===== config.mk =====
export PLATFORM = asap7
export DESIGN_NAME = mem_port_arbiter
export DESIGN_NICKNAME = d
export VERILOG_FILES = /design/src/rtl/mem_port_arbiter.sv
export SDC_FILE = /design/constraint.sdc
export NUM_CORES = 1
export LEC_CHECK = 0
export BUFFER_PORTS_ARGS = -buffer_cell BUFx3_ASAP7_75t_R
export CORE_ASPECT_RATIO = 0.7
export CORE_MARGIN = 0.5
export CORE_UTILIZATION = 40
export CORNER = WC
export DETAILED_ROUTE_END_ITERATION = 8
export MAX_ROUTING_LAYER = M5
export PLACE_DENSITY = 0.91
export RECOVER_POWER = 50
export SYNTH_ARGS = -nofsm -noshare
export SYNTH_HDL_FRONTEND = slang
export SYNTH_SLANG_ARGS = --single-unit

===== constraint.sdc =====
# times in ps, capacitances in fF
create_clock -name clk -period 901 [get_ports clk]
set_input_delay 180.2 -clock clk [delete_from_list [all_inputs] [get_ports clk]]
set_output_delay 180.2 -clock clk [all_outputs]
set_load 2 [all_outputs]

===== src/rtl/mem_port_arbiter.sv =====
// ============================================================================
// Module   : mem_port_arbiter
// Purpose  : Shares one single-port synchronous-read memory between the
//            instruction-fetch stage and the MEM-stage load/store port.
//            Data accesses win contested cycles unless fetch has been denied
//            STARVE_MAX cycles in a row. Read data is routed back to whichever
//            requester was granted on the previous cycle.
// Revision : 1.0 - initial release
// ============================================================================
`default_nettype none

module mem_port_arbiter #(
  parameter int AW         = 8,
  parameter int DW         = 8,
  parameter int STARVE_MAX = 4
) (
  input  logic          clk,
  input  logic          rst,
  // instruction fetch port
  input  logic          i_if_req,
  input  logic [AW-1:0] i_if_addr,
  output logic          o_if_gnt,
  output logic          o_if_valid,
  output logic [DW-1:0] o_if_rdata,
  // data (load/store) port
  input  logic          i_mem_rd,
  input  logic          i_mem_wr,
  input  logic [AW-1:0] i_mem_addr,
  input  logic [DW-1:0] i_mem_wdata,
  output logic          o_mem_gnt,
  output logic          o_mem_valid,
  output logic [DW-1:0] o_mem_rdata,
  // pipeline freeze requests
  output logic          o_stall_if,
  output logic          o_stall_mem,
  // memory side
  output logic          o_ram_en,
  output logic          o_ram_we,
  output logic [AW-1:0] o_ram_addr,
  output logic [DW-1:0] o_ram_wdata,
  input  logic [DW-1:0] i_ram_rdata,
  // sticky protocol error
  output logic          o_err
);

  // Response owner encoding: who receives ram_rdata on the current cycle.
  localparam logic [1:0] c_OWN_NONE = 2'd0;
  localparam logic [1:0] c_OWN_IF   = 2'd1;
  localparam logic [1:0] c_OWN_MEM  = 2'd2;

  localparam logic [3:0] c_STARVE_MAX = 4'(STARVE_MAX);
  localparam logic [3:0] c_CNT_SAT    = 4'hF;

  logic [3:0] r_starve_cnt;
  logic [1:0] r_owner;
  logic [1:0] w_owner_nxt;
  logic       r_err;

  logic       w_mem_req;
  logic       w_fetch_wins;
  logic       w_if_gnt;
  logic       w_mem_gnt;

  assign w_mem_req    = i_mem_rd | i_mem_wr;
  assign w_fetch_wins = (r_starve_cnt >= c_STARVE_MAX);

  // Grant decision: data has priority unless fetch has starved long enough.
  always_comb begin
    w_if_gnt  = 1'b0;
    w_mem_gnt = 1'b0;
    if (!rst) begin
      if (i_if_req && !w_mem_req) begin
        w_if_gnt = 1'b1;
      end else if (w_mem_req && !i_if_req) begin
        w_mem_gnt = 1'b1;
      end else if (w_mem_req && i_if_req) begin
        if (w_fetch_wins) begin
          w_if_gnt = 1'b1;
        end else begin
          w_mem_gnt = 1'b1;
        end
      end
    end
  end

  assign o_if_gnt    = w_if_gnt;
  assign o_mem_gnt   = w_mem_gnt;
  assign o_stall_if  = i_if_req  & ~w_if_gnt;
  assign o_stall_mem = w_mem_req & ~w_mem_gnt;

  // Memory drive: a simultaneous rd+wr is executed as a store.
  always_comb begin
    o_ram_en    = w_if_gnt | w_mem_gnt;
    o_ram_we    = w_mem_gnt & i_mem_wr;
    o_ram_addr  = w_if_gnt ? i_if_addr : i_mem_addr;
    o_ram_wdata = i_mem_wdata;
  end

  // Count consecutive denied fetch cycles, saturating; any grant or idle
  // cycle on the fetch side restarts the count.
  always_ff @(posedge clk) begin
    if (rst) begin
      r_starve_cnt <= 4'd0;
    end else if (i_if_req && !w_if_gnt) begin
      if (r_starve_cnt != c_CNT_SAT) begin
        r_starve_cnt <= r_starve_cnt + 4'd1;
      end
    end else begin
      r_starve_cnt <= 4'd0;
    end
  end

  // Response owner register; reset drops any read still in flight.
  always_ff @(posedge clk) begin
    if (rst) begin
      r_owner <= c_OWN_NONE;
    end else begin
      r_owner <= w_owner_nxt;
    end
  end

  // Next owner: reads produce a response next cycle, stores do not.
  always_comb begin
    w_owner_nxt = c_OWN_NONE;
    if (w_if_gnt) begin
      w_owner_nxt = c_OWN_IF;
    end else if (w_mem_gnt && !i_mem_wr) begin
      w_owner_nxt = c_OWN_MEM;
    end
  end

  // Route synchronous read data to its owner; the other port sees zero.
  always_comb begin
    o_if_valid  = 1'b0;
    o_mem_valid = 1'b0;
    o_if_rdata  = '0;
    o_mem_rdata = '0;
    case (r_owner)
      c_OWN_IF: begin
        o_if_valid = 1'b1;
        o_if_rdata = i_ram_rdata;
      end
      c_OWN_MEM: begin
        o_mem_valid = 1'b1;
        o_mem_rdata = i_ram_rdata;
      end
      default: begin
        o_if_valid  = 1'b0;
        o_mem_valid = 1'b0;
      end
    endcase
  end

  // Sticky error flag for an illegal simultaneous load+store request.
  always_ff @(posedge clk) begin
    if (rst) begin
      r_err <= 1'b0;
    end else if (i_mem_rd && i_mem_wr) begin
      r_err <= 1'b1;
    end
  end

  assign o_err = r_err;

endmodule

`default_nettype wire

==> results of run 1 <==
-- layer usage --
layer | wire length [µm] | vias up | global-route usage
M7 | 0 | - | -
M6 | 0 | 0 | -
M5 | 24 | 0 | 0.0494
M4 | 27 | 48 | 0.0545
M3 | 105 | 77 | 0.156
M2 | 80 | 455 | 0.146
M1 | - | 425 | -
-- power groups by stage --
stage | combinational (µW) | clock [µW] | sequential [µW]
floorplan | 6.15 | 0 | 7.86
global placement | 9.95 | 0 | 8.03
detailed placement | 10.1 | 0 | 8.04
CTS | 10.1 | 6.17 | 7.82
global route | 10.2 | 6.35 | 7.84
finish | 9.83 | 6.08 | 7.82
-- tightest hold or removal path, stage by stage, from the launching register on --
cell and delay [ps]:
DFFHQNx1_ASAP7_75t_R 85, OAI21x1_ASAP7_75t_R 18, AND3x1_ASAP7_75t_R 26
-- placed cells by master, fill, tap and decap left out --
cell and instances:
AND2x2_ASAP7_75t_R 7, AND3x1_ASAP7_75t_R 17, AND4x1_ASAP7_75t_R 1, AND4x2_ASAP7_75t_R 1, AND5x1_ASAP7_75t_R 1, AO21x1_ASAP7_75t_R 2, AOI21x1_ASAP7_75t_R 1, BUFx2_ASAP7_75t_R 16
BUFx3_ASAP7_75t_R 49, DFFHQNx1_ASAP7_75t_R 7, INVx1_ASAP7_75t_R 23, NAND2x1_ASAP7_75t_R 1, NOR2x1_ASAP7_75t_R 2, NOR3x1_ASAP7_75t_R 2, OA211x2_ASAP7_75t_R 1, OA21x2_ASAP7_75t_R 1
OAI21x1_ASAP7_75t_R 9, OR2x2_ASAP7_75t_R 1, OR3x1_ASAP7_75t_R 1, OR4x1_ASAP7_75t_R 7, OR4x2_ASAP7_75t_R 1, TIELOx1_ASAP7_75t_R 1
-- synth_stat cells (all sizes together) --
master	instances	area, µm²
AO21	2	0.175
NOR2	2	0.175
DFFHQN	7	2.04
AND4	2	0.219
BUF	14	1.14
NOR3	2	0.321
AND5	1	0.117
AND3	17	1.49
OR2	1	0.0875
OAI21	9	1.05
OA21	1	0.102
NAND2	1	0.0875
INV	23	1.01
TIELO	1	0.0437
AOI21	1	0.117
AND2	7	0.612
OR3	1	0.0875
OA211	1	0.117
OR4	8	0.831
-- sequential cells by signal, summed over array words and instances, names as in the netlist --
register	flops
r_owner	2
r_starve_cnt	4
o_err	1
-- cell type report --
| cell class | count | area (µm²) | share of cell area |
|---|---|---|---|
| flip-flops and latches | 7 | 2.04 | 0.136 |
| multi-input cells | 56 | 5.58 | 0.372 |
| tie cells | 1 | 0.0437 | 0.00292 |
| repair buffers | 61 | 5.16 | 0.344 |
| well taps | 30 | 0.875 | 0.0583 |
| clock buffers | 4 | 0.292 | 0.0194 |
| inverters | 23 | 1.01 | 0.0671 |
-- logic make-up after synthesis --
family,count (synthesis),share of synthesized area
buffers and inverters,37,0.218
other,1,0.00446
and+or+nand+nor,42,0.410
DFF,7,0.208
AOI/OAI and AO/OA,14,0.159
-- metrics by stage --
| step | std cells | setup slack (ps) | hold WS, ps | utilization |
|---|---|---|---|---|
| global placement | 178 | 266 | 106 | 0.630 |
| CTS | 182 | 256 | 105 | 0.643 |
| floorplan | 101 | 368 | 102 | - |
| detailed placement | 178 | 256 | 107 | 0.630 |
| global route | 182 | 239 | 108 | 0.635 |
| finish | 182 | 251 | 105 | 0.635 |
-- path summary, 6_finish.rpt --
path / start / end / slack (ps) / cells after the start
worst max-delay path: i_if_req / o_ram_en / 251 / 5
worst max register to register: r_starve_cnt[2] / r_starve_cnt[1] / 633 / 2
worst min-delay path: r_starve_cnt[1] / r_starve_cnt[2] / 105 / 2
worst min register to register: r_starve_cnt[1] / r_starve_cnt[2] / 105 / 2
==> metrics.md, run 1 <==
| Metric | Value |
|---|---|
| Placed wire-length estimate after detailed placement | 213 µm |
| Core Area | 23.6 µm² |
| Vias per inst | 5.52 |
| Worst-Skew Late Latency | 54 ps |
| Worst relative slew slack | 0.460 |
| Pwr dens | 1580 nW/µm² |
| Setup Viol. Count Final | 0 |
| Synthesis warning total | 1 |
| Combined area of all synthesized cells | 9.81 µm² |
| Clock network power share | 0.256 |
| Number of fill cells | 137 |
| Switching Power | 7.28 µW |
| Residual DRC count | 0 |
| Global-route usage over all layers | 0.106 |
| Fraction of the cycle the final worst path needs | 0.722 |
| Switching fraction of total power | 0.307 |
| Root buffer cell | BUFx2_ASAP7_75t_R |
| Crit path DAT | 470 ps |
| Share of layout cells above drive strength 1 | 0.507 |
| Data required time of the critical path | 721 ps |
| Clock Sink Count | 7 |
| Critical path startpoint category | input port |
| Count of H-tree levels built during CTS | 1 |
| CTS tree | done |
| Post-Synthesis Cells | 101 |
| Die outline area | 35.6 µm² |
| Initial Utilization | 0.415 |
| Slowest Stage Delay on Critical Path | 110 ps |
| Slew at the pin with the worst max-slew slack | 173 ps |
| Total internal power | 16.2 µW |
| PortBufs | 61 |
| Height of the die | 5.14 µm |
| Worst vdd rail ir drop | 895 µV |
| Final hold violations | 0 |
| Synth Net Count | 138 |
| Area of all placed cells without fillers | 15.0 µm² |
| Number of hold buffers added after cts | 0 |
| Clk pin slew, worst setup/hold paths | 23 ps |
| Hold crit path type | reg -> reg |
| Critical path peak fanout | 12 |
| Flop pwr share | 0.330 |
| Max-cap check violation count | 0 |
| Clock Path Buffers | 2 |
| Peak Freq | 1540 MHz |
| Cell with the largest stage delay on the worst path | NOR3x1_ASAP7_75t_R |
| Core Rows | 15 |
| CP endpoint kind | output port |
| Total negative slack | 0 ps |
| Detail Route Antenna Nets | 0 |
| Static power due to leakage | 0.211 µW |
| Mean instance size in the synthesized netlist | 0.0971 µm² |
| Fraction of the yosys area taken by sequential cells | 0.208 |
| Area after DPL | 14.9 µm² |
| Average routed wire per standard cell | 1.31 µm |
| Kind of cell with the highest combined delay on the critical path | buffers and inverters |
| Via count of the first global-routing pass | 999 |
| Ant. Diodes | 0 |
| Pin count of the biggest net entering global routing | 13 |
| Combinational cell fraction of total power | 0.414 |
| Resize count post-CTS | 0 |
| Final-stage net count | 190 |
| Number of storage elements in the synthesis netlist | 7 |
| Router iterations before antenna repair | 1 |
| Unique masters post-synth | 23 |
| Final RePlAce weighted congestion | 0.505 |
| Power Total | 23.7 µW |
| Die Span X | 6.92 µm |
| Final global-route overflow total | 0 |
| Critical path buffers and inverters | 3 |
| Final-report max-slew violation count | 0 |
| Clock Skew | 3.19 ps |
| Number of buffers inserted during clock tree synthesis | 3 |
| Overall routed net length | 238 µm |
| Critical path class | in -> out |
| Boundary Pins | 78 |
| Wire length of the first global-routing pass | 391 µm |
| Post-CTS Repair Setup Buffers | 0 |
| DRC marker count from the first detailed-route iteration | 0 |
| Critical Path, Cell by Cell | BUFx2, INVx1, NOR3x1, AO21x1, BUFx3 |
| Vias | 1,005 |
| Status | finished, final reports clean |
| Layout area overhead | 52.9% |
| Setup repair after global routing missed its margin | no |
| Post-route minimum period | 650 ps |
Note: power is estimated with default switching activity, not from simulation.
==> inputs of run 2 (changes only) <==
--- a/config.mk
+++ b/config.mk
@@ -8,11 +8,11 @@
 export BUFFER_PORTS_ARGS = -buffer_cell BUFx3_ASAP7_75t_R
 export CORE_ASPECT_RATIO = 0.7
 export CORE_MARGIN = 0.5
-export CORE_UTILIZATION = 40
+export CORE_UTILIZATION = 37
 export CORNER = WC
 export DETAILED_ROUTE_END_ITERATION = 8
 export MAX_ROUTING_LAYER = M5
-export PLACE_DENSITY = 0.91
+export PLACE_DENSITY = 0.85
 export RECOVER_POWER = 50
 export SYNTH_ARGS = -nofsm -noshare
 export SYNTH_HDL_FRONTEND = slang
==> constraint.sdc (replaced) <==
# times in ps, capacitances in fF
create_clock -name clk -period 660 [get_ports clk]
set_input_delay 132 -clock clk [delete_from_list [all_inputs] [get_ports clk]]
set_output_delay 132 -clock clk [all_outputs]
set_load 2 [all_outputs]
==> run 2 against run 1 <==
Net effect:
- total power is 37% higher
- clock power is 36% higher
- critical path depth is 1 lower
- flip-flop and latch count stayed put
- count of clock-buffer cells in the layout stayed put
- cell area hardly changed
- worst hold slack better by 1.1 ps
- via count is 6.7% higher
- core utilization is 2.8 points lower
- combinational power is 37% higher
- critical endpoint unchanged
- highest routed layer unchanged
==> metrics.md, run 2 (synthesis results as in run 1) <==
| Metric | Value |
|---|---|
| Status | finished, final reports clean |
| Vias per inst | 5.89 |
| CTS tree | done |
| Crit path DAT | 438 ps |
| Final-stage net count | 190 |
| Most utilized layer in the global route result | M2 |
| Number of buffers inserted during clock tree synthesis | 3 |
| Residual DRC count | 0 |
| Commonest cells after routing, fill and taps aside | BUFx3_ASAP7_75t_R, INVx1_ASAP7_75t_R, AND3x1_ASAP7_75t_R, BUFx2_ASAP7_75t_R, OAI21x1_ASAP7_75t_R |
| Final-report max-slew violation count | 0 |
| Number of hold buffers added after cts | 0 |
| Pwr dens | 2160 nW/µm² |
| Total internal power | 22.2 µW |
| Fraction of the cycle the final worst path needs | 0.864 |
| Critical path startpoint | r_starve_cnt[2] |
| Resize count post-CTS | 0 |
| Max FFs per register | 4 |
| Die outline area | 38.0 µm² |
| Root buffer cell | BUFx2_ASAP7_75t_R |
| Most common library cell in the layout ignoring fill and taps | BUFx3_ASAP7_75t_R |
| Height of the die | 5.31 µm |
| Core Area | 24.7 µm² |
| Wire length of the first global-routing pass | 417 µm |
| M3 demand-to-capacity share in global routing | 0.165 |
| Layout area overhead | 53.1% |
| Critical path startpoint category | flip-flop |
| Clock Path Buffers | 2 |
| Global-route usage over all layers | 0.112 |
| Clock Skew | 3.03 ps |
| Via count of the first global-routing pass | 1,033 |
| M4 usage in global routing | 0.0502 |
| Max-cap check violation count | 0 |
| Count of H-tree levels built during CTS | 1 |
| Switching Power | 10.0 µW |
| Pin count of the biggest net entering global routing | 13 |
| Setup repair after global routing missed its margin | no |
| Critical path class | reg -> out |
| Top reg by flops | r_starve_cnt |
| CP endpoint kind | output port |
| Final hold violations | 0 |
| Hold crit path type | in -> reg |
| HP Start | i_mem_rd |
| Worst flop-to-flop path startpoint | r_starve_cnt[2] |
| Detail Route Antenna Nets | 0 |
| Data required time of the critical path | 528 ps |
| Critical path peak fanout | 12 |
| Switching fraction of total power | 0.309 |
| Share of layout cells above drive strength 1 | 0.507 |
| Slew at the pin with the worst max-slew slack | 176 ps |
| Router iterations before antenna repair | 1 |
| Final non-filler cell total | 182 |
| Flop pwr share | 0.329 |
| Worst-Skew Late Latency | 54 ps |
| Boundary Pins | 78 |
| Overall routed net length | 252 µm |
| Total placed cells including tap cells | 178 |
| Vias | 1,072 |
| Routing usage on M2 | 0.166 |
| Initial Utilization | 0.397 |
| Setup Viol. Count Final | 0 |
| Static power due to leakage | 0.211 µW |
| Post-route minimum period | 570 ps |
| Clock network power share | 0.255 |
| Ant. Diodes | 0 |
| Final global-route overflow total | 0 |
| Peak Freq | 1750 MHz |
| Core Rows | 15 |
| DRC marker count from the first detailed-route iteration | 0 |
| Number of fill cells | 152 |
| Combinational cell fraction of total power | 0.416 |
| Placed wire-length estimate after detailed placement | 217 µm |
| Post-CTS Repair Setup Buffers | 0 |
| Average routed wire per standard cell | 1.38 µm |
| Die Span X | 7.16 µm |
| Worst relative slew slack | 0.451 |
| Clock Sink Count | 7 |
| PortBufs | 61 |
| Worst vdd rail ir drop | 649 µV |
| Final RePlAce weighted congestion | 0.504 |
| Clk pin slew, worst setup/hold paths | 23 ps |
| Total negative slack | 0 ps |
==> run 2: changes by cell type in the layout (fill, tap and decap cells not counted) <==
cell	delta
BUFx2_ASAP7_75t_R	-1
BUFx3_ASAP7_75t_R	+1
==> run 2: area by class of cell <==
cell class	count	area (µm²)	area share
clock buffer	4	0.292	0.0194
inverter	23	1.01	0.0670
multi-input combinational	56	5.58	0.372
tap	30	0.875	0.0583
tie	1	0.0437	0.00291
sequential	7	2.04	0.136
timing repair buffer	61	5.18	0.345
==> run 2: power by group through the flow <==
| stage | Clock [µW] | Combinational, µW | Sequential, µW |
|---|---|---|---|
| 5_1_grt | 9.10 | 14.0 | 10.7 |
| 2_1_floorplan | 0 | 8.36 | 10.7 |
| 4_1_cts | 8.41 | 13.8 | 10.7 |
| 3_3_place_gp | 0 | 13.6 | 11.0 |
| 3_5_place_dp | 0 | 13.8 | 11.0 |
| 6_report | 8.27 | 13.5 | 10.7 |
==> run 2: path summary, 6_finish.rpt <==
check        slack [ps]              end  cells past startpoint
min                 106       r_owner[1]                      2
min reg2reg         108  r_starve_cnt[0]                      1
max                  90         o_ram_en                      4
max reg2reg         394  r_starve_cnt[1]                      2
==> run 2: metrics by stage <==
stage	instance area [µm²]	util	power, µW	worst slack (ps)	hold slack [ps]
4_1_cts	15.2	0.614	32.9	90.5	105
2_1_floorplan	9.81	-	19.1	223	102
3_3_place_gp	14.9	0.602	24.5	121	106
3_5_place_dp	14.9	0.602	24.7	107	108
6_report	15.0	0.608	32.4	90.0	106
5_1_grt	15.0	0.608	33.8	76.1	103
==> run 2: worst max-delay path: stages, from the launching register on <==
cell and delay, ps:
DFFHQNx1_ASAP7_75t_R 104, OA211x2_ASAP7_75t_R 103, NOR3x1_ASAP7_75t_R 93, AO21x1_ASAP7_75t_R 52
BUFx3_ASAP7_75t_R 30
==> run 2: layer usage <==
layer,wire (µm),vias up
M1,-,423
M2,86,503
M4,31,54
M6,0,0
M7,0,-
M5,19,0
M3,114,92
==> inputs of run 3 (changes only) <==
--- a/config.mk
+++ b/config.mk
@@ -11,8 +11,9 @@
 export CORE_UTILIZATION = 37
 export CORNER = WC
 export DETAILED_ROUTE_END_ITERATION = 8
+export HOLD_SLACK_MARGIN = 8.0
 export MAX_ROUTING_LAYER = M5
-export PLACE_DENSITY = 0.85
+export PLACE_DENSITY = 0.8
 export RECOVER_POWER = 50
 export SYNTH_ARGS = -nofsm -noshare
 export SYNTH_HDL_FRONTEND = slang
==> run 3 against run 2 <==
Net effect:
- register-to-register slack got worse by 3 ps
- wire length decreased by 7.1%
- largest cell class unchanged
- non-clock buffer count unchanged
- cell count unchanged
- count of clock-buffer cells in the layout unchanged
- combinational power about the same
- highest routed layer unchanged
- worst setup slack improved by 3.7 ps
==> metrics.md, run 3 (synthesis results as in run 1) <==
| Metric | Value |
|---|---|
| Status | finished, final reports clean |
| Core Rows | 15 |
| Core Area | 24.7 µm² |
| Clock Path Buffers | 2 |
| CP endpoint kind | output port |
| Post-CTS Repair Setup Buffers | 0 |
| Worst setup slack before clock tree synthesis | 110 ps |
| Data required time of the critical path | 528 ps |
| Detail Route Antenna Nets | 0 |
| Final-stage net count | 190 |
| Final-report max-slew violation count | 0 |
| Ant. Diodes | 0 |
| Total placed cells including tap cells | 178 |
| Final RePlAce weighted congestion | 0.533 |
| Share of layout cells above drive strength 1 | 0.507 |
| Height of the die | 5.31 µm |
| Power Total | 32.3 µW |
| Logic depth of the worst register-to-register path | 2 |
| Resize count post-CTS | 0 |
| Clock Sink Count | 7 |
| Setup Viol. Count Final | 0 |
| Top reg by flops | r_starve_cnt |
| Total negative slack | 0 ps |
| Number of hold buffers added after cts | 0 |
| Final hold violations | 0 |
| Number of buffers inserted during clock tree synthesis | 3 |
| Pin count of the biggest net entering global routing | 13 |
| Instance count along the most critical hold path | 2 |
| Clk pin slew, worst setup/hold paths | 22 ps |
| Count of H-tree levels built during CTS | 1 |
| Vias | 1,032 |
| Critical register-to-register path endpoint | r_starve_cnt[1] |
| Reg2Reg Setup Slack | 391 ps |
| Static power due to leakage | 0.211 µW |
| Placed wire-length estimate after detailed placement | 203 µm |
| HP Start | r_starve_cnt[1] |
| Worst Setup Slack, final | 93.8 ps |
| Worst flop-to-flop path startpoint | r_starve_cnt[2] |
| Average routed wire per standard cell | 1.29 µm |
| Post-route minimum period | 566 ps |
| Crit path DAT | 434 ps |
| PortBufs | 61 |
| Root buffer cell | BUFx2_ASAP7_75t_R |
| Wire length of the first global-routing pass | 378 µm |
| Router iterations before antenna repair | 3 |
| Pwr dens | 2150 nW/µm² |
| Number of fill cells | 131 |
| Max FFs per register | 4 |
| Worst vdd rail ir drop | 545 µV |
| Final non-filler cell total | 182 |
| Worst Hold Margin | 107 ps |
| Critical path startpoint category | flip-flop |
| Critical path peak fanout | 12 |
| Setup repair after global routing missed its margin | no |
| Critical path class | reg -> out |
| Max-cap check violation count | 0 |
| Layout area overhead | 53.1% |
| Peak Freq | 1770 MHz |
| Commonest cells after routing, fill and taps aside | BUFx3_ASAP7_75t_R, INVx1_ASAP7_75t_R, AND3x1_ASAP7_75t_R, BUFx2_ASAP7_75t_R, OAI21x1_ASAP7_75t_R |
| Vias per inst | 5.67 |
| Sink of the worst hold path | r_starve_cnt[2] |
| Fraction of the cycle the final worst path needs | 0.858 |
| Overall routed net length | 234 µm |
| Die outline area | 38.0 µm² |
| Boundary Pins | 78 |
| Die Span X | 7.16 µm |
| CTS tree | done |
| Global-route usage over all layers | 0.0992 |
| Most common library cell in the layout ignoring fill and taps | BUFx3_ASAP7_75t_R |
| Final global-route overflow total | 0 |
| Residual DRC count | 0 |
| Clock Skew | 2.66 ps |
| Worst relative slew slack | 0.455 |
| Worst-Skew Late Latency | 54 ps |
| Via count of the first global-routing pass | 1,002 |
| Slew at the pin with the worst max-slew slack | 175 ps |
| Initial Utilization | 0.397 |
| DRC marker count from the first detailed-route iteration | 4 |
| Hold crit path type | reg -> reg |
==> run 3: cell type report <==
cell class                      count  area (µm²)  share of cell area
Tap cell                           30       0.875              0.0583
Inverter                           23        1.01              0.0670
Clock buffer                        4       0.292              0.0194
Tie cell                            1      0.0437             0.00291
Sequential cell                     7        2.04               0.136
Multi-Input combinational cell     56        5.58               0.372
Timing Repair Buffer               61        5.18               0.345
==> run 3: how the worst max path moves through the flow <==
stage,from,end
floorplan,i_mem_wr,o_ram_addr[0]
global placement,i_if_req,o_ram_en
detailed placement,i_if_req,o_ram_en
CTS,r_starve_cnt[2],o_stall_if
global route,r_starve_cnt[2],o_stall_if
finish,r_starve_cnt[2],o_stall_if
==> run 3: layer usage <==
metal  GRT usage  wire (µm)  vias up
M7             -          0        -
M4        0.0558         36       46
M3         0.149        104       93
M2         0.140         74      470
M1             -          -      423
M6             -          0        0
M5        0.0305         18        0
==> run 3: per-stage QoR <==
stage	utilization	cell area (µm²)
2_1_floorplan	-	9.81
3_3_place_gp	0.602	14.9
3_5_place_dp	0.602	14.9
4_1_cts	0.614	15.2
5_1_grt	0.608	15.0
6_report	0.608	15.0
==> run 3: power by group <==
group          leakage (µW)  switching (µW)  internal [µW]
Clock               0.00377            3.39           4.73
Sequential           0.0189           0.432           10.2
Combinational         0.188            6.03           7.24
==> run 3: critical path: stages, from the launching register on <==
cell and delay, ps:
DFFHQNx1_ASAP7_75t_R 104, OA211x2_ASAP7_75t_R 104, NOR3x1_ASAP7_75t_R 92, NOR2x1_ASAP7_75t_R 40, BUFx3_ASAP7_75t_R 39
